==> config.mk <==
export PLATFORM = ihp-sg13g2
export DESIGN_NAME = fetch_predict_stage
export DESIGN_NICKNAME = d
export VERILOG_FILES = /design/src/rtl/fetch_predict_stage_pkg.sv /design/src/rtl/fetch_predict_stage_bht.sv /design/src/rtl/fetch_predict_stage.sv
export SDC_FILE = /design/constraint.sdc
export NUM_CORES = 1
export LEC_CHECK = 0
export ABC_AREA = 1
export BUFFER_PORTS_ARGS = -buffer_cell sg13g2_buf_2
export CAP_MARGIN = 10
export CORE_MARGIN = 22
export CORE_UTILIZATION = 40
export DETAILED_ROUTE_END_ITERATION = 10
export SLEW_MARGIN = 25
export SYNTH_ARGS = -nofsm -noshare
export SYNTH_HDL_FRONTEND = slang
export SYNTH_SLANG_ARGS = --single-unit
==> constraint.sdc <==
create_clock -name clk -period 3.8 [get_ports clk]
set_clock_uncertainty 0.1 [all_clocks]
set_input_delay 0.38 -clock clk [delete_from_list [all_inputs] [get_ports clk]]
set_output_delay 0.38 -clock clk [all_outputs]
set_load 0.01 [all_outputs]
==> src/rtl/fetch_predict_stage_pkg.sv <==
// Shared definitions for the fetch/predict stage: opcode and NOP constants,
// the 2-bit saturating branch counter type and its reset value, plus small
// helpers for counter update and RISC-V B-type immediate extraction.
package fetch_predict_stage_pkg;

  localparam logic [6:0]  OPC_BRANCH = 7'b1100011;
  localparam logic [31:0] NOP_INSTR  = 32'h00000013;

  typedef logic [1:0] bht_ctr_t;

  localparam bht_ctr_t BHT_RESET = 2'b01;

  // Saturating 2-bit counter step: up on taken, down on not-taken.
  function automatic bht_ctr_t ctr_next(input bht_ctr_t c, input logic taken);
    bht_ctr_t r;
    r = c;
    if (taken) begin
      if (c != 2'b11) r = c + 2'b01;
    end else begin
      if (c != 2'b00) r = c - 2'b01;
    end
    return r;
  endfunction

  // B-type immediate, sign-extended to 64 bits.
  function automatic logic [63:0] b_imm(input logic [31:0] i);
    return {{51{i[31]}}, i[31], i[7], i[30:25], i[11:8], 1'b0};
  endfunction

endpackage

==> src/rtl/fetch_predict_stage_bht.sv <==
// branch_history_table: array of 2-bit saturating counters.
// Ports:
//   clk, reset        - clock, asynchronous active-high reset (all entries -> BHT_RESET)
//   rd_idx / rd_ctr   - combinational read port; returns the pre-update value
//                       when a write to the same entry happens this cycle
//   upd_en/upd_idx/upd_taken - saturating increment (taken) or decrement
module branch_history_table
  import fetch_predict_stage_pkg::*;
#(
  parameter int unsigned IDX_W = 4
) (
  input  logic             clk,
  input  logic             reset,
  input  logic [IDX_W-1:0] rd_idx,
  output bht_ctr_t         rd_ctr,
  input  logic             upd_en,
  input  logic [IDX_W-1:0] upd_idx,
  input  logic             upd_taken
);

  localparam int unsigned DEPTH = 1 << IDX_W;

  bht_ctr_t ctr [DEPTH];

  assign rd_ctr = ctr[rd_idx];

  always_ff @(posedge clk or posedge reset) begin
    if (reset) begin
      for (int unsigned i = 0; i < DEPTH; i++) begin
        ctr[i] <= BHT_RESET;
      end
    end else if (upd_en) begin
      ctr[upd_idx] <= ctr_next(ctr[upd_idx], upd_taken);
    end
  end

endmodule

==> src/rtl/fetch_predict_stage.sv <==
// fetch_predict_stage: PC register, branch prediction via a BHT, next-PC
// selection and the IF/ID pipeline register.
// Ports:
//   clk, reset              - clock, asynchronous active-high reset
//   stall                   - hold PC and IF/ID
//   Inst_Address            - current PC (registered, no input-to-output path)
//   Instruction             - instruction word for Inst_Address
//   ex_valid/ex_pc/ex_taken/ex_mispredict/ex_target - branch resolution from EX
//   ifid_valid/ifid_pc/ifid_instr/ifid_pred_taken   - IF/ID register outputs
module fetch_predict_stage
  import fetch_predict_stage_pkg::*;
#(
  parameter int unsigned BHT_IDX_W = 4,
  parameter logic [63:0] RESET_PC  = 64'h0
) (
  input  logic        clk,
  input  logic        reset,
  input  logic        stall,
  output logic [63:0] Inst_Address,
  input  logic [31:0] Instruction,
  input  logic        ex_valid,
  input  logic [63:0] ex_pc,
  input  logic        ex_taken,
  input  logic        ex_mispredict,
  input  logic [63:0] ex_target,
  output logic        ifid_valid,
  output logic [63:0] ifid_pc,
  output logic [31:0] ifid_instr,
  output logic        ifid_pred_taken
);

  logic [63:0]          pc;
  logic [63:0]          pc_next;
  logic [63:0]          pred_pc;
  logic                 is_branch;
  logic                 pred_taken;
  logic                 redirect;
  bht_ctr_t             rd_ctr;
  logic [BHT_IDX_W-1:0] pc_idx;
  logic [BHT_IDX_W-1:0] ex_idx;
  logic                 unused_ex_pc_bits;

  assign pc_idx            = pc[BHT_IDX_W+1:2];
  assign ex_idx            = ex_pc[BHT_IDX_W+1:2];
  assign unused_ex_pc_bits = ^{ex_pc[63:BHT_IDX_W+2], ex_pc[1:0]};

  branch_history_table #(
    .IDX_W(BHT_IDX_W)
  ) u_bht (
    .clk      (clk),
    .reset    (reset),
    .rd_idx   (pc_idx),
    .rd_ctr   (rd_ctr),
    .upd_en   (ex_valid),
    .upd_idx  (ex_idx),
    .upd_taken(ex_taken)
  );

  assign Inst_Address = pc;
  assign redirect     = ex_valid && ex_mispredict;

  always_comb begin
    is_branch  = (Instruction[6:0] == OPC_BRANCH);
    pred_taken = is_branch && rd_ctr[1];
    pred_pc    = pred_taken ? (pc + b_imm(Instruction)) : (pc + 64'd4);
    if (redirect)   pc_next = ex_target;
    else if (stall) pc_next = pc;
    else            pc_next = pred_pc;
  end

  always_ff @(posedge clk or posedge reset) begin
    if (reset) begin
      pc <= RESET_PC;
    end else begin
      pc <= pc_next;
    end
  end

  // Flush wins over stall so a redirect never leaves a stale instruction live.
  always_ff @(posedge clk or posedge reset) begin
    if (reset) begin
      ifid_valid      <= 1'b0;
      ifid_pc         <= '0;
      ifid_instr      <= NOP_INSTR;
      ifid_pred_taken <= 1'b0;
    end else if (redirect) begin
      ifid_valid      <= 1'b0;
      ifid_pc         <= '0;
      ifid_instr      <= NOP_INSTR;
      ifid_pred_taken <= 1'b0;
    end else if (!stall) begin
      ifid_valid      <= 1'b1;
      ifid_pc         <= pc;
      ifid_instr      <= Instruction;
      ifid_pred_taken <= pred_taken;
    end
  end

endmodule

; Yosys cells after proc, flatten, opt, wreduce, memory -nomap -nowiden
; Cells that the tools add are included.
; Widths: inputs -> output; s select.
[op_classes]
addsub = 4
order_cmp = 3
eq_ne = 3
n_mux = 24
bitwise = 2
reduce_logical = 4
[op_table]
columns = cell, n
row1 = $mux 64, 5
row2 = $add 64x3->64 const B, 1
row3 = $add 64x64->64, 1
row4 = $mux 32, 2
row5 = $bwmux 32, 1
row6 = $mux 2, 9
row7 = $bmux 2 s4, 2
row8 = $ge 5x5->1 const B, 2
row9 = $not 4->5, 2
row10 = $demux 2 s4, 1
row11 = $eq 7x7->1 const B, 1
row12 = $lt 5x1->1 const B, 1
row13 = $mux 1, 4
row14 = $logic_and 1x1->1, 3
row15 = $add 2x1->2 const B, 1
row16 = $ne 2x1->1 const B, 1
row17 = $ne 2x2->1 const B, 1
row18 = $reduce_bool 2->1, 1
row19 = $sub 2x1->2 const B, 1
[word_totals]
register_bits = 194
in_bits = 166
output_inout_bits = 162
word_cells = 61

; Longest topological paths before layout
; Gate-level depths: netlist of the first run.
[depth]
word_depth = 9
mapped_depth = 42
ltp_nobuf = 41

; By module
; From an unflattened synthesis of the first run, not the netlist that was laid out.
[hier_totals]
hier_cells = 2035
hier_area_um2 = 24870.9
[by_module_without_submodules]
columns = mod, instances, cells_per_inst, area_each_um2
row1 = fetch_predict_stage, 1, 1712, 20937.4
row2 = branch_history_table, 1, 323, 3933.5

; Least setup slack after synthesis of the first run
; No wires, ideal clock.
[synth_path]
kind = reg2reg
startpoint = register pc[2], in the netlist Inst_Address[2]
endpoint = register pc[63], in the netlist Inst_Address[63]
arrival_ns = 3.151
required_time_ns = 3.583
path_slack_ns = 0.432
path_stages_with_launch = 35
n_path_buf = 4
period_less_slack_ns = 3.368
cell_sequence = dfrbpq_1 buf_16 nand2_2 nor2_2 nand2_2 nor2_2 nand2_2 nor2_2 nand2_2 nor2_2 nand4_1 buf_4 nor3_2 nand4_1 nor3_2 nand4_1 buf_4 nor3_2 nand2_2 nor2_2 nand2_2 nor3_2 nand4_1 nor3_2 nand3_1 buf_4 nor3_2 nand3_1 nor2_2 nand4_1 nand2_1 nand2_2 nand2_1 nand2_2 nand2_2
[synth_between]
elab_chain_cells = 8
[synth_rtl]
columns = element, line_no
row1 = "start, declared", fetch_predict_stage.sv:32  ; logic [63:0] pc;
row2 = "start signal, assigned", fetch_predict_stage.sv:75  ; pc <= pc_next;
row3 = branches (longest 5 deep; another with $add 64x3->64), n/a
row4 = $mux 64 *, fetch_predict_stage.sv:65  ; pred_pc = pred_taken ? (pc + b_imm(Instruction)) : (pc + 64'd4);
row5 = $mux 64 *, fetch_predict_stage.sv:67  ; else if (stall) pc_next = pc;
row6 = $mux 64 *, fetch_predict_stage.sv:66  ; if (redirect) pc_next = ex_target;
; Mark *: on every way between the ends. The select of a mux whose other input is x is not followed.
; A chain may end at the register's enable or synchronous reset.

; Final worst setup path of the first run
[layout_path]
startpoint = register pc[2], in the netlist Inst_Address[2]
endpoint = register pc[54], in the netlist Inst_Address[54]
; Same word-level chain as after synthesis.

==> impl_summary.md, run 1 <==
Pwr
The clock network accounts for 27.9% of the total power. Summed over all nets, the switching power comes to 1.859 mW. The internal portion of the total power is 5.010 mW.

The combinational share of power is 23.0%. Summing internal, switching and leakage power gives 6.871 mW. The power density of the placed cells is 237.1 nW/um^2. Summed over all cells, the static leakage comes to 2094 nW.

Registers are responsible for 49.1% of the overall power. Across the VDD grid, the largest voltage drop is 5.158 mV. In this run switching power makes up 27.06% of total power.

Global route
The pin count of the biggest net entering global routing is 17. For this run the aggregate overflow at the end of global routing stands at 0. The initial antenna violation count came to 0. The via count of the first global-routing pass was 14330. The total routing usage reported by global routing is 10.41%. The first global-routing pass estimated 101900 um of wire.

STA
The number of slew-limit violations in the final report came to 0. The final count of hold timing violations is 0. Setup repair after global routing could not meet its margin everywhere. The max-fanout violation count was 1. The final critical path time including I/O delays and setup is 3.805 ns. The timing-limited maximum frequency is 262.8 MHz.

Setup slack on the critical path of the routed design comes to -0.004836 ns. Headroom to the max-slew limit came out at 72.63%. At the pin with the least slew margin, the transition time is 0.6864 ns. The setup TNS is -0.004836 ns. The final setup violation count is 1. The worst hold slack after final layout is 0.05151 ns. The post-route fraction of the period consumed by the critical path is 100.1%.

Critical path
The required time of the critical path is 3.96 ns. Among all stages on the critical path, the largest delay is contributed by sg13g2_nand3_1. The biggest fanout along the worst timing path is 4. STA classifies the critical path endpoint as a register. In this design, the stage delay of the slowest critical-path cell is 0.22 ns.

The critical path class is reg -> reg. The startpoint type of the worst setup path is a register. STA puts the critical path data arrival time at 3.96 ns.

Drt
The detailed router finished its first iteration with 860 violations. The residual antenna-violating net count after detailed routing is 0. In the detailed route, the total length drawn on Metal3 is 32860 um. The total length of routed Metal4 wires is 2877 um.

For this run, design rule violations remaining after detail routing come to 0. After detailed routing, the average wire length per cell comes to 28.99 um. The final layout contains routed wiring with a total length of 69460 um.

For this block, the via count after detailed routing is 14570. Before antenna repair, the detailed router went through 5 iterations. In the routed layout, each cell is associated on average with a via count of 6.081. The routed length on Metal2 is 33640 um.

Placement
The routability-driven placement congestion ratio is 0.5805. The count of buffers added on input and output ports is 267. The setup slack after placement is 0.01010 ns. The HPWL after detailed placement is 55670 um.

Job
The max-capacitance violation count is 0.

Synth
The top cell type's share of synthesized area is 39.09%. After synthesis, the cell types taking the most area are sg13g2_dfrbpq_1 39%, sg13g2_nand2_1 13%, sg13g2_o21ai_1 9.5%. The number of library cell types mapped by synthesis is 33. The most common cell in the netlist is sg13g2_nand2_1. For this run, the number of Yosys warnings is 1. In the synthesized netlist, the cells that appear most often are 420 x sg13g2_nand2_1, 272 x sg13g2_inv_1, 254 x sg13g2_o21ai_1, 194 x sg13g2_dfrbpq_1, 157 x sg13g2_a21oi_1. The combined area of all synthesized cells is 24310 um^2. The commonest register cell after synthesis is sg13g2_dfrbpq_1. The average size of a mapped cell is 12.27 um^2. The number of synthesized register bits is 194.

Sequential elements use 39.09% of the synthesized area. The biggest area contributor in the post-synthesis netlist is sg13g2_dfrbpq_1. The cell count after synthesis is 1982.

The number of nets handed over by synthesis was 2148.

Floorplan
From left edge to right edge, the die measures 290.6 um. The die covers 84420 um^2. The number of top-level pins is 328.

Across the placement rows, the number of tap cells is 0. The initial utilization of the core area, before any placement, comes to 40.19%. The die is 290.6 um tall. Row generation in the floorplan step produced 65 rows. The core region is 60500 um^2.

Outcome
The final reports fail on max-fanout violations, negative setup slack. The run finished, with violations left.

CTS
The CTS tree is built. The clock buffer count from CTS is 49. Clock-pin slew was measured on the worst setup and hold paths at 0.03 ns. Buffers inserted to repair hold after CTS numbered 0. The tree is rooted in a sg13g2_buf_8.

At the later pin of the worst-skew pair, clock insertion delay measures 0.40 ns. In this run the number of H-tree levels came out at 5. The largest buffer count on any clock path is 3.

The clock net sink count is 194.

Min path
The worst min-delay path class is in -> reg.

Final layout
Cells with a size suffix above 1 make up 15.78% of the layout. The layout overhead on the synthesized area is 19.17%. The layout net count is 2562. The number of inserted diodes is 0.
## registers in the layout, indices dropped and copies added (netlist names)
| name | flops |
|---|---|
| Inst_Address | 64 |
| ifid_pc | 64 |
| ifid_instr | 32 |
| u_bht.ctr | 32 |
| ifid_pred_taken | 1 |
| ifid_valid | 1 |
## cells in the final DEF, fill, tap and decap left out
cell type        count
sg13g2_nor2_2        7
sg13g2_a21oi_2       4
sg13g2_nor4_2        1
sg13g2_nand4_1      23
sg13g2_and2_1        5
sg13g2_inv_4         1
sg13g2_inv_1       270
sg13g2_or2_1         1
sg13g2_nand2b_1     47
sg13g2_nand2_2      23
sg13g2_and3_1        1
sg13g2_o21ai_1     254
sg13g2_a21o_1       10
sg13g2_dfrbpq_1    192
sg13g2_nor2b_1       6
sg13g2_buf_2       277
sg13g2_inv_8         1
sg13g2_a221oi_1      1
sg13g2_nor3_2        8
sg13g2_nand2_1     408
sg13g2_nor3_1       20
sg13g2_xor2_1       54
sg13g2_nor4_1        8
sg13g2_a21oi_1     154
sg13g2_dfrbpq_2      2
sg13g2_a22oi_1      33
sg13g2_buf_1       219
sg13g2_nand3b_1      3
sg13g2_nand3_1     136
sg13g2_xnor2_1      31
sg13g2_nor2_1      141
sg13g2_buf_8        34
sg13g2_or4_1         1
sg13g2_inv_2         4
sg13g2_buf_16       16
## power groups by stage
stage          combinational [mW]  sequential, mW  clock (mW)
2_1_floorplan                1.00            3.34           0
3_3_place_gp                 1.48            3.39           0
3_5_place_dp                 1.50            3.40           0
4_1_cts                      1.51            3.37        1.94
5_1_grt                      1.75            3.41        2.02
6_report                     1.58            3.38        1.92
## cell families (layout without fill, tap and decap cells)
family	after synthesis	count (layout)	synth area share (%)
compound gates	456	456	17.45
xor+xnor	85	85	5.075
buf+inv	408	822	10.65
flops	194	194	39.09
simple gates	839	839	27.74
## worst max-delay path, delay by kind of cell, from the launching register on
family	cells	cell delay, ns
DFF	1	0.19
and+or+nand+nor	24	2.54
buffers and inverters	5	0.56
AOI/OAI and AO/OA	3	0.30
## metal layers
| metal | track usage (%) | share of wire, % |
|---|---|---|
| Metal3 | 17.92 | 47 |
| Metal4 | 0.2655 | 4.1 |
| Metal5 | 0 | 0.11 |
| Metal2 | 24.07 | 48 |
## timing repair
action	CTS	global route
endpoints found under the setup margin	0	15
gates resized for setup	0	30
setup buffers	0	67
## metrics by stage
| step | instance area (um^2) | cells | utilization [%] |
|---|---|---|---|
| final | 28980 | 2396 | 47.89 |
| after floorplan | 24320 | 1982 | - |
| after detailed placement | 26850 | 2278 | 44.37 |
| after CTS | 28360 | 2329 | 46.88 |
| after global routing | 28980 | 2396 | 47.89 |
| after global placement | 26850 | 2278 | 44.37 |
## layout make-up
cell class	instances	area (um^2)
sequential	194	9507
clock inverter	2	10.89
timing repair buffer	497	4126
inverter	274	1517
multi-input combinational	1380	12310
clock buffer	49	1504
fill	3774	31530
## path summary, 6_finish.rpt
path | from | endpoint | slack, ns | depth (start not counted)
worst max-delay path | Inst_Address[2]$_DFFE_PP0P_ | Inst_Address[54]$_DFFE_PP0P_ | -0.005 | 32
worst min-delay path | Instruction[1] | ifid_instr[1]$_DFFE_PP1P_ | 0.05 | 2
worst max register to register | Inst_Address[2]$_DFFE_PP0P_ | Inst_Address[54]$_DFFE_PP0P_ | -0.005 | 32
worst min register to register | ifid_pc[57]$_DFFE_PP0P_ | ifid_pc[57]$_DFFE_PP0P_ | 0.19 | 2
max in group asynchronous | reset | ifid_pc[45]$_DFFE_PP0P_ | 2.36 | 6
min in group asynchronous | reset | ifid_pc[12]$_DFFE_PP0P_ | 0.13 | 2
No activity file was read; power rests on OpenSTA's default activity.
==> run 2, diff against run 1 <==
--- a/config.mk
+++ b/config.mk
@@ -11,6 +11,7 @@
 export CORE_MARGIN = 22
 export CORE_UTILIZATION = 40
 export DETAILED_ROUTE_END_ITERATION = 10
+export PLACE_DENSITY = 0.68
 export SLEW_MARGIN = 25
 export SYNTH_ARGS = -nofsm -noshare
 export SYNTH_HDL_FRONTEND = slang
==> impl_summary.md, run 2 (synthesized netlist as in run 1, its figures left out) <==
Global route
The first-pass GRT wire length is 100900 um (was 101900 um). The via count of the first global-routing pass is 14240 (was 14330). The initial antenna violation count is 0 (unchanged).

The total routing usage reported by global routing is 10.34% (was 10.41%). The aggregate global routing overflow was 0 (unchanged). The pin count of the biggest net entering global routing is 17 (unchanged).

Pwr
The maximum VDD drop is 6.293 mV (was 5.158 mV). The power density of the placed cells came to 235.8 nW/um^2 (was 237.1 nW/um^2). The leakage power of the design is 2087 nW (was 2094 nW). The total chip power came to 6.925 mW (was 6.871 mW).

Final layout
The share of cells above drive strength 1 is 15.82% (was 15.78%). The most frequent standard cell in the layout excluding fill and tap cells was sg13g2_nand2_1 (unchanged). The number of inserted diodes was 0 (unchanged). The utilization after layout is 48.53% (was 47.89%).

The layout net count came to 2593 (was 2562). Commonest cells after routing, fill and taps aside: 405 x sg13g2_nand2_1, 276 x sg13g2_buf_2, 273 x sg13g2_inv_1, 254 x sg13g2_o21ai_1, 239 x sg13g2_buf_1 (was 408 x sg13g2_nand2_1, 277 x sg13g2_buf_2, 270 x sg13g2_inv_1, 254 x sg13g2_o21ai_1, 219 x sg13g2_buf_1). The layout overhead on the synthesized area was 20.75% (was 19.17%).

The summed area of non-filler cells in the final layout is 29360 um^2 (was 28980 um^2).

STA
The max-fanout violation count came to 1 (unchanged). The worst slew margin relative to its limit was 73.25% (was 72.63%). The final setup violation count is 1 (unchanged).

The slew at the pin with the worst max-slew slack was 0.6707 ns (was 0.6864 ns). The final critical path time including I/O delays and setup was 3.966 ns (was 3.805 ns). The final count of hold timing violations is 0 (unchanged).

The post-route fraction of the period consumed by the critical path came to 104.4% (was 100.1%). The setup slack of the critical path after layout is -0.1660 ns (was -0.004836 ns). The number of slew-limit violations in the final report is 0 (unchanged). Setup repair after global routing missed its margin: yes (unchanged). The timing-limited maximum frequency was 252.1 MHz (was 262.8 MHz).

Floorplan
The die extent in y is 290.6 um (unchanged). The tapcell count is 0 (unchanged). The width of the die came to 290.6 um (unchanged).

The number of core rows is 65 (unchanged). The number of top-level pins came to 328 (unchanged). The total die area was 84420 um^2 (unchanged). The core outline area is 60500 um^2 (unchanged). The effective utilization at floorplan is 40.19% (unchanged).

Critical path
The startpoint of the worst-slack reg-to-reg timing path is Inst_Address[2]$_DFFE_PP0P_ (unchanged). The worst reg2reg path depth is 49 (was 32). The critical path capture point type is a register (unchanged). The total buffers and inverters traversed by the critical path was 39 (was 5). The most repeated library cell on the critical path is sg13g2_buf_1. The biggest fanout along the worst timing path is 8 (was 4). The origin of the worst setup path is Inst_Address[2]$_DFFE_PP0P_ (unchanged). The largest delay contributor family on the critical path is buffers and inverters (was simple AND/OR/NAND/NOR gates). The critical path depth is 49 (was 32).

The startpoint type of the worst setup path is a register (unchanged). The required time of the critical path is 3.98 ns (was 3.96 ns). The worst path arrival time is 4.15 ns (was 3.96 ns).

The critical path class is reg -> reg (unchanged). The highest-delay cell along the critical path is sg13g2_dfrbpq_2 (was sg13g2_nand3_1). The critical path's largest stage delay is 0.19 ns (was 0.22 ns).

CTS
The largest buffer count on any clock path was 3 (unchanged). The clock net sink count is 194 (unchanged). The clock insertion delay at the later pin of the skew report is 0.40 ns (about the same).

The clock tree root buffer cell is sg13g2_buf_8 (unchanged). The CTS tree is built (unchanged). The H-tree depth is 5 (unchanged). The clock buffer count from CTS came to 49 (unchanged). The clock slew at the register clock pins of the worst setup and hold paths is 0.03 ns (about the same).

Placement
The instance area at placement is 26890 um^2 (was 26850 um^2). The post-DP HPWL is 55220 um (was 55670 um). The setup slack after placement came to 0.03277 ns (was 0.01010 ns).

The routability-driven placement congestion ratio is 0.5858 (was 0.5805). The quantity of I/O buffers inserted on ports is 267 (unchanged).

Drt
The residual antenna-violating net count after detailed routing is 0 (unchanged). The average via count per standard cell is 6.101 (was 6.081). The overall via count from detail_route was 14810 (was 14570). The number of iterations in the first detailed-routing pass is 4 (was 5). The initial detailed-routing violation count is 929 (was 860). The number of design rule violations left after detail routing came to 0 (unchanged). The routed wirelength normalized by instance count was 28.92 um (was 28.99 um). The overall routed net length is 70200 um (was 69460 um).

Min path
The instance count along the most critical hold path is 3 (was 2). The hold path startpoint is Instruction[17] (was Instruction[1]). The worst min-delay path class was in -> reg (unchanged).

Outcome
Violated checks: max-fanout violations, negative setup slack (unchanged). Run status: finished, violations left (unchanged).

Job
The max-capacitance violation count is 0 (unchanged).
==> run 2: changes by cell type in the layout (fill, tap and decap cells not counted), sizes merged <==
| cell | delta |
|---|---|
| buf | +21 |
| dlygate4sd3 | +10 |
==> run 2: worst paths after layout <==
| check | endpoint | slack, ns |
|---|---|---|
| worst min register to register | ifid_pc[44]$_DFFE_PP0P_ | 0.19 |
| worst min-delay path | ifid_instr[17]$_DFFE_PP0P_ | 0.07 |
| worst max register to register | Inst_Address[6]$_DFFE_PP0P_ | -0.17 |
| worst max-delay path | Inst_Address[6]$_DFFE_PP0P_ | -0.17 |
| max in group asynchronous | ifid_pc[47]$_DFFE_PP0P_ | 2.33 |
| min in group asynchronous | ifid_pc[12]$_DFFE_PP0P_ | 0.22 |
==> run 2: layout make-up <==
class / count / area (um^2)
timing repair buffer: 528 / 4463
fill: 3696 / 31140
inverter: 274 / 1508
sequential: 194 / 9506
clock inverter: 2 / 10.89
clock buffer: 49 / 1504
multi-input combinational: 1380 / 12370
==> run 2: tightest hold or removal path, stage by stage <==
cell            delay, ns
sg13g2_buf_2         0.06
sg13g2_inv_1         0.03
sg13g2_o21ai_1       0.05
==> run 2: layer usage <==
metal / GRT usage, % / wire [um] / vias up
Metal1: - / - / 7420
Metal2: 23.90 / 33480 / 6832
Metal3: 17.73 / 32980 / 556
Metal4: 0.3523 / 3734 / 0
Metal5: 0 / 0 / -
==> run 2: where the power goes <==
part           internal [mW]  switching [mW]  total, mW
sequential              3.17           0.204       3.37
clock                   1.25           0.675       1.93
combinational          0.610            1.01       1.62
==> run 2: metrics by stage <==
step | instances | hold slack [ns] | setup TNS, ns
floorplan | 1982 | 0.1679 | 0
global placement | 2285 | 0.1787 | 0
detailed placement | 2285 | 0.1804 | 0
CTS | 2336 | 0.008545 | 0
global route | 2427 | 0.00005490 | -1.735
finish | 2427 | 0.06531 | -0.1660
==> run 2: timing repair <==
| action | CTS | global route |
|---|---|---|
| setup endpoints to repair | 0 | 15 |
| hold endpoints to repair | 0 | 10 |
| setup buffers | 0 | 81 |
| resized for setup | 0 | 39 |
| hold buffers | 0 | 10 |
==> run 3, diff against run 2 <==
==> constraint.sdc (replaced) <==
create_clock -name clk -period 3.8 [get_ports clk]
set_clock_uncertainty 0.1 [all_clocks]
set_input_delay 0.76 -clock clk [delete_from_list [all_inputs] [get_ports clk]]
set_output_delay 0.76 -clock clk [all_outputs]
set_load 0.01 [all_outputs]
==> impl_summary.md, run 3 (synthesized netlist as in run 1, its figures left out) <==
Final layout
The utilization after layout is 48.68% (was 48.53%). The layout net count is 2632 (was 2593). The number of standard cells in the final layout excluding fillers is 2466 (was 2427). Commonest cells after routing, fill and taps aside: 412 x sg13g2_nand2_1, 283 x sg13g2_buf_2, 283 x sg13g2_buf_1, 272 x sg13g2_inv_1, 254 x sg13g2_o21ai_1 (was 405 x sg13g2_nand2_1, 276 x sg13g2_buf_2, 273 x sg13g2_inv_1, 254 x sg13g2_o21ai_1, 239 x sg13g2_buf_1). The share of cells above drive strength 1 is 15.25% (was 15.82%). The number of inserted diodes was 0 (unchanged). The summed area of non-filler cells in the final layout was 29450 um^2 (was 29360 um^2). The layout overhead on the synthesized area came to 21.13% (was 20.75%). The number of fillers in the final layout is 3709 (was 3696). The most frequent standard cell in the layout excluding fill and tap cells is sg13g2_nand2_1 (unchanged).

Placement
The number of cells in the design after placement was 2351 (was 2285). The post-DP HPWL came to 55640 um (was 55220 um). The quantity of I/O buffers inserted on ports is 267 (unchanged). The instance area at placement came to 27390 um^2 (was 26890 um^2). The setup slack after placement is -0.1179 ns (was 0.03277 ns). The routability-driven placement congestion ratio was 0.5854 (was 0.5858).

Drt
The initial detailed-routing violation count is 838 (was 929). The residual antenna-violating net count after detailed routing is 0 (unchanged). The number of iterations in the first detailed-routing pass is 7 (was 4). The overall routed net length is 69580 um (was 70200 um). The number of design rule violations left after detail routing is 0 (unchanged). The average via count per standard cell is 5.975 (was 6.101).

The routed wirelength normalized by instance count is 28.21 um (was 28.92 um). The overall via count from detail_route is 14740 (was 14810).

Critical path
The end of the worst register-to-register path is Inst_Address[5]$_DFFE_PP0P_ (was Inst_Address[6]$_DFFE_PP0P_). The origin of the worst setup path is Inst_Address[4]$_DFFE_PP0P_ (was Inst_Address[2]$_DFFE_PP0P_). The critical path capture point type was a register (unchanged). The highest-delay cell along the critical path is sg13g2_dfrbpq_2 (unchanged).

The startpoint type of the worst setup path is a register (unchanged). The worst reg2reg path depth is 49 (unchanged). The most repeated library cell on the critical path is sg13g2_buf_1 (unchanged). The minimum setup slack among reg-to-reg paths is -0.03 ns (was -0.17 ns). The worst path arrival time is 3.98 ns (was 4.15 ns). The startpoint of the worst-slack reg-to-reg timing path is Inst_Address[4]$_DFFE_PP0P_ (was Inst_Address[2]$_DFFE_PP0P_).

The critical path class is reg -> reg (unchanged). The total buffers and inverters traversed by the critical path is 44 (was 39). The required time of the critical path was 3.95 ns (was 3.98 ns). The biggest fanout along the worst timing path was 4 (was 8). The largest delay contributor family on the critical path is buffers and inverters (unchanged). The critical path's largest stage delay is 0.20 ns (was 0.19 ns).

Floorplan
The width of the die came to 290.6 um (unchanged). The tapcell count is 0 (unchanged). The number of top-level pins is 328 (unchanged). The total die area came to 84420 um^2 (unchanged). The effective utilization at floorplan was 40.19% (unchanged). The core outline area is 60500 um^2 (unchanged).

The die extent in y is 290.6 um (unchanged). The number of core rows is 65 (unchanged).

CTS
The clock buffer count from CTS came to 49 (unchanged). The clock tree root buffer cell is sg13g2_buf_8 (unchanged). The clock insertion delay at the later pin of the skew report is 0.39 ns (was 0.40 ns).

The clock slew at the register clock pins of the worst setup and hold paths is 0.03 ns (about the same). The quantity of hold-fixing buffers added after cts is 0 (unchanged). The H-tree depth was 5 (unchanged). The largest buffer count on any clock path is 3 (unchanged). The clock net sink count was 194 (unchanged). The CTS tree is built (unchanged).

Pwr
The power density of the placed cells came to 234.3 nW/um^2 (was 235.8 nW/um^2). The maximum VDD drop came to 10.04 mV (was 6.293 mV). The leakage power of the design is 2078 nW (was 2087 nW). The total chip power came to 6.901 mW (was 6.925 mW).

STA
The worst hold slack after final layout is 0.1846 ns (was 0.06531 ns). The final count of hold timing violations is 0 (unchanged). The setup TNS is -0.02847 ns (was -0.1660 ns). The final critical path time including I/O delays and setup is 3.828 ns (was 3.966 ns). The number of slew-limit violations in the final report was 0 (unchanged). The max-fanout violation count is 1 (unchanged). The post-route fraction of the period consumed by the critical path is 100.7% (was 104.4%).

The final setup violation count was 1 (unchanged). The worst slew margin relative to its limit is 78.81% (was 73.25%). The slew at the pin with the worst max-slew slack is 0.5314 ns (was 0.6707 ns). The timing-limited maximum frequency came to 261.2 MHz (was 252.1 MHz). Setup repair after global routing missed its margin: yes (unchanged). The setup slack of the critical path after layout is -0.02847 ns (was -0.1660 ns).

Min path
The instance count along the most critical hold path is 2 (was 3). The hold path startpoint is ifid_pc[53]$_DFFE_PP0P_ (was Instruction[17]). The endpoint of the worst hold-timing path is ifid_pc[53]$_DFFE_PP0P_ (was ifid_instr[17]$_DFFE_PP0P_). The worst min-delay path class is reg -> reg (was in -> reg).

Global route
The via count of the first global-routing pass is 14370 (was 14240). The total routing usage reported by global routing is 10.43% (was 10.34%). The first-pass GRT wire length was 101800 um (was 100900 um). The initial antenna violation count is 0 (unchanged).

The pin count of the biggest net entering global routing is 17 (unchanged). The aggregate global routing overflow was 0 (unchanged).

Job
The max-capacitance violation count is 0 (unchanged).

Outcome
Run status: finished, violations left (unchanged). Violated checks: max-fanout violations, negative setup slack (unchanged).
[run 3: timing repair]
item / 4_1_cts / 5_1_grt
setup buffers: 0 / 64
gates resized for setup: 0 / 19
setup endpoints to repair: 0 / 13
[run 3: where the power goes]
group          switching [mW]  internal, mW  total, mW
sequential              0.199          3.17       3.37
combinational           0.995         0.611       1.61
clock                   0.672          1.25       1.93
[run 3: per-layer routing]
metal	vias up	wire length (um)	share of wire [%]	global-route usage [%]
Metal5	-	84	0.12	0
Metal1	7487	-	-	-
Metal2	6768	33320	48	24.14
Metal3	469	33000	47	18.00
Metal4	11	3164	4.5	0.1634
[run 3: worst max path at each step]
| stage | endpoint | depth (start not counted) |
|---|---|---|
| final | Inst_Address[5]$_DFFE_PP0P_ | 49 |
| after global routing | Inst_Address[58]$_DFFE_PP0P_ | 33 |
| after CTS | Inst_Address[62]$_DFFE_PP0P_ | 31 |
| after detailed placement | Inst_Address[56]$_DFFE_PP0P_ | 40 |
| after global placement | Inst_Address[56]$_DFFE_PP0P_ | 40 |
| after floorplan | Inst_Address[62]$_DFFE_PP0P_ | 18 |
[run 3: layout make-up]
| type | count | area, um^2 | area share, % |
|---|---|---|---|
| sequential | 194 | 9506 | 32.28 |
| timing repair buffer | 567 | 4636 | 15.74 |
| clock buffer | 49 | 1504 | 5.107 |
| multi-input combinational | 1380 | 12290 | 41.71 |
| clock inverter | 2 | 10.89 | 0.03696 |
| inverter | 274 | 1510 | 5.126 |
[run 3: tightest hold or removal path: cells and delay by family, from the launching register on]
kind            cells  cell delay, ns
compound gates      1            0.04
flops               1            0.17
simple gates        1            0.04
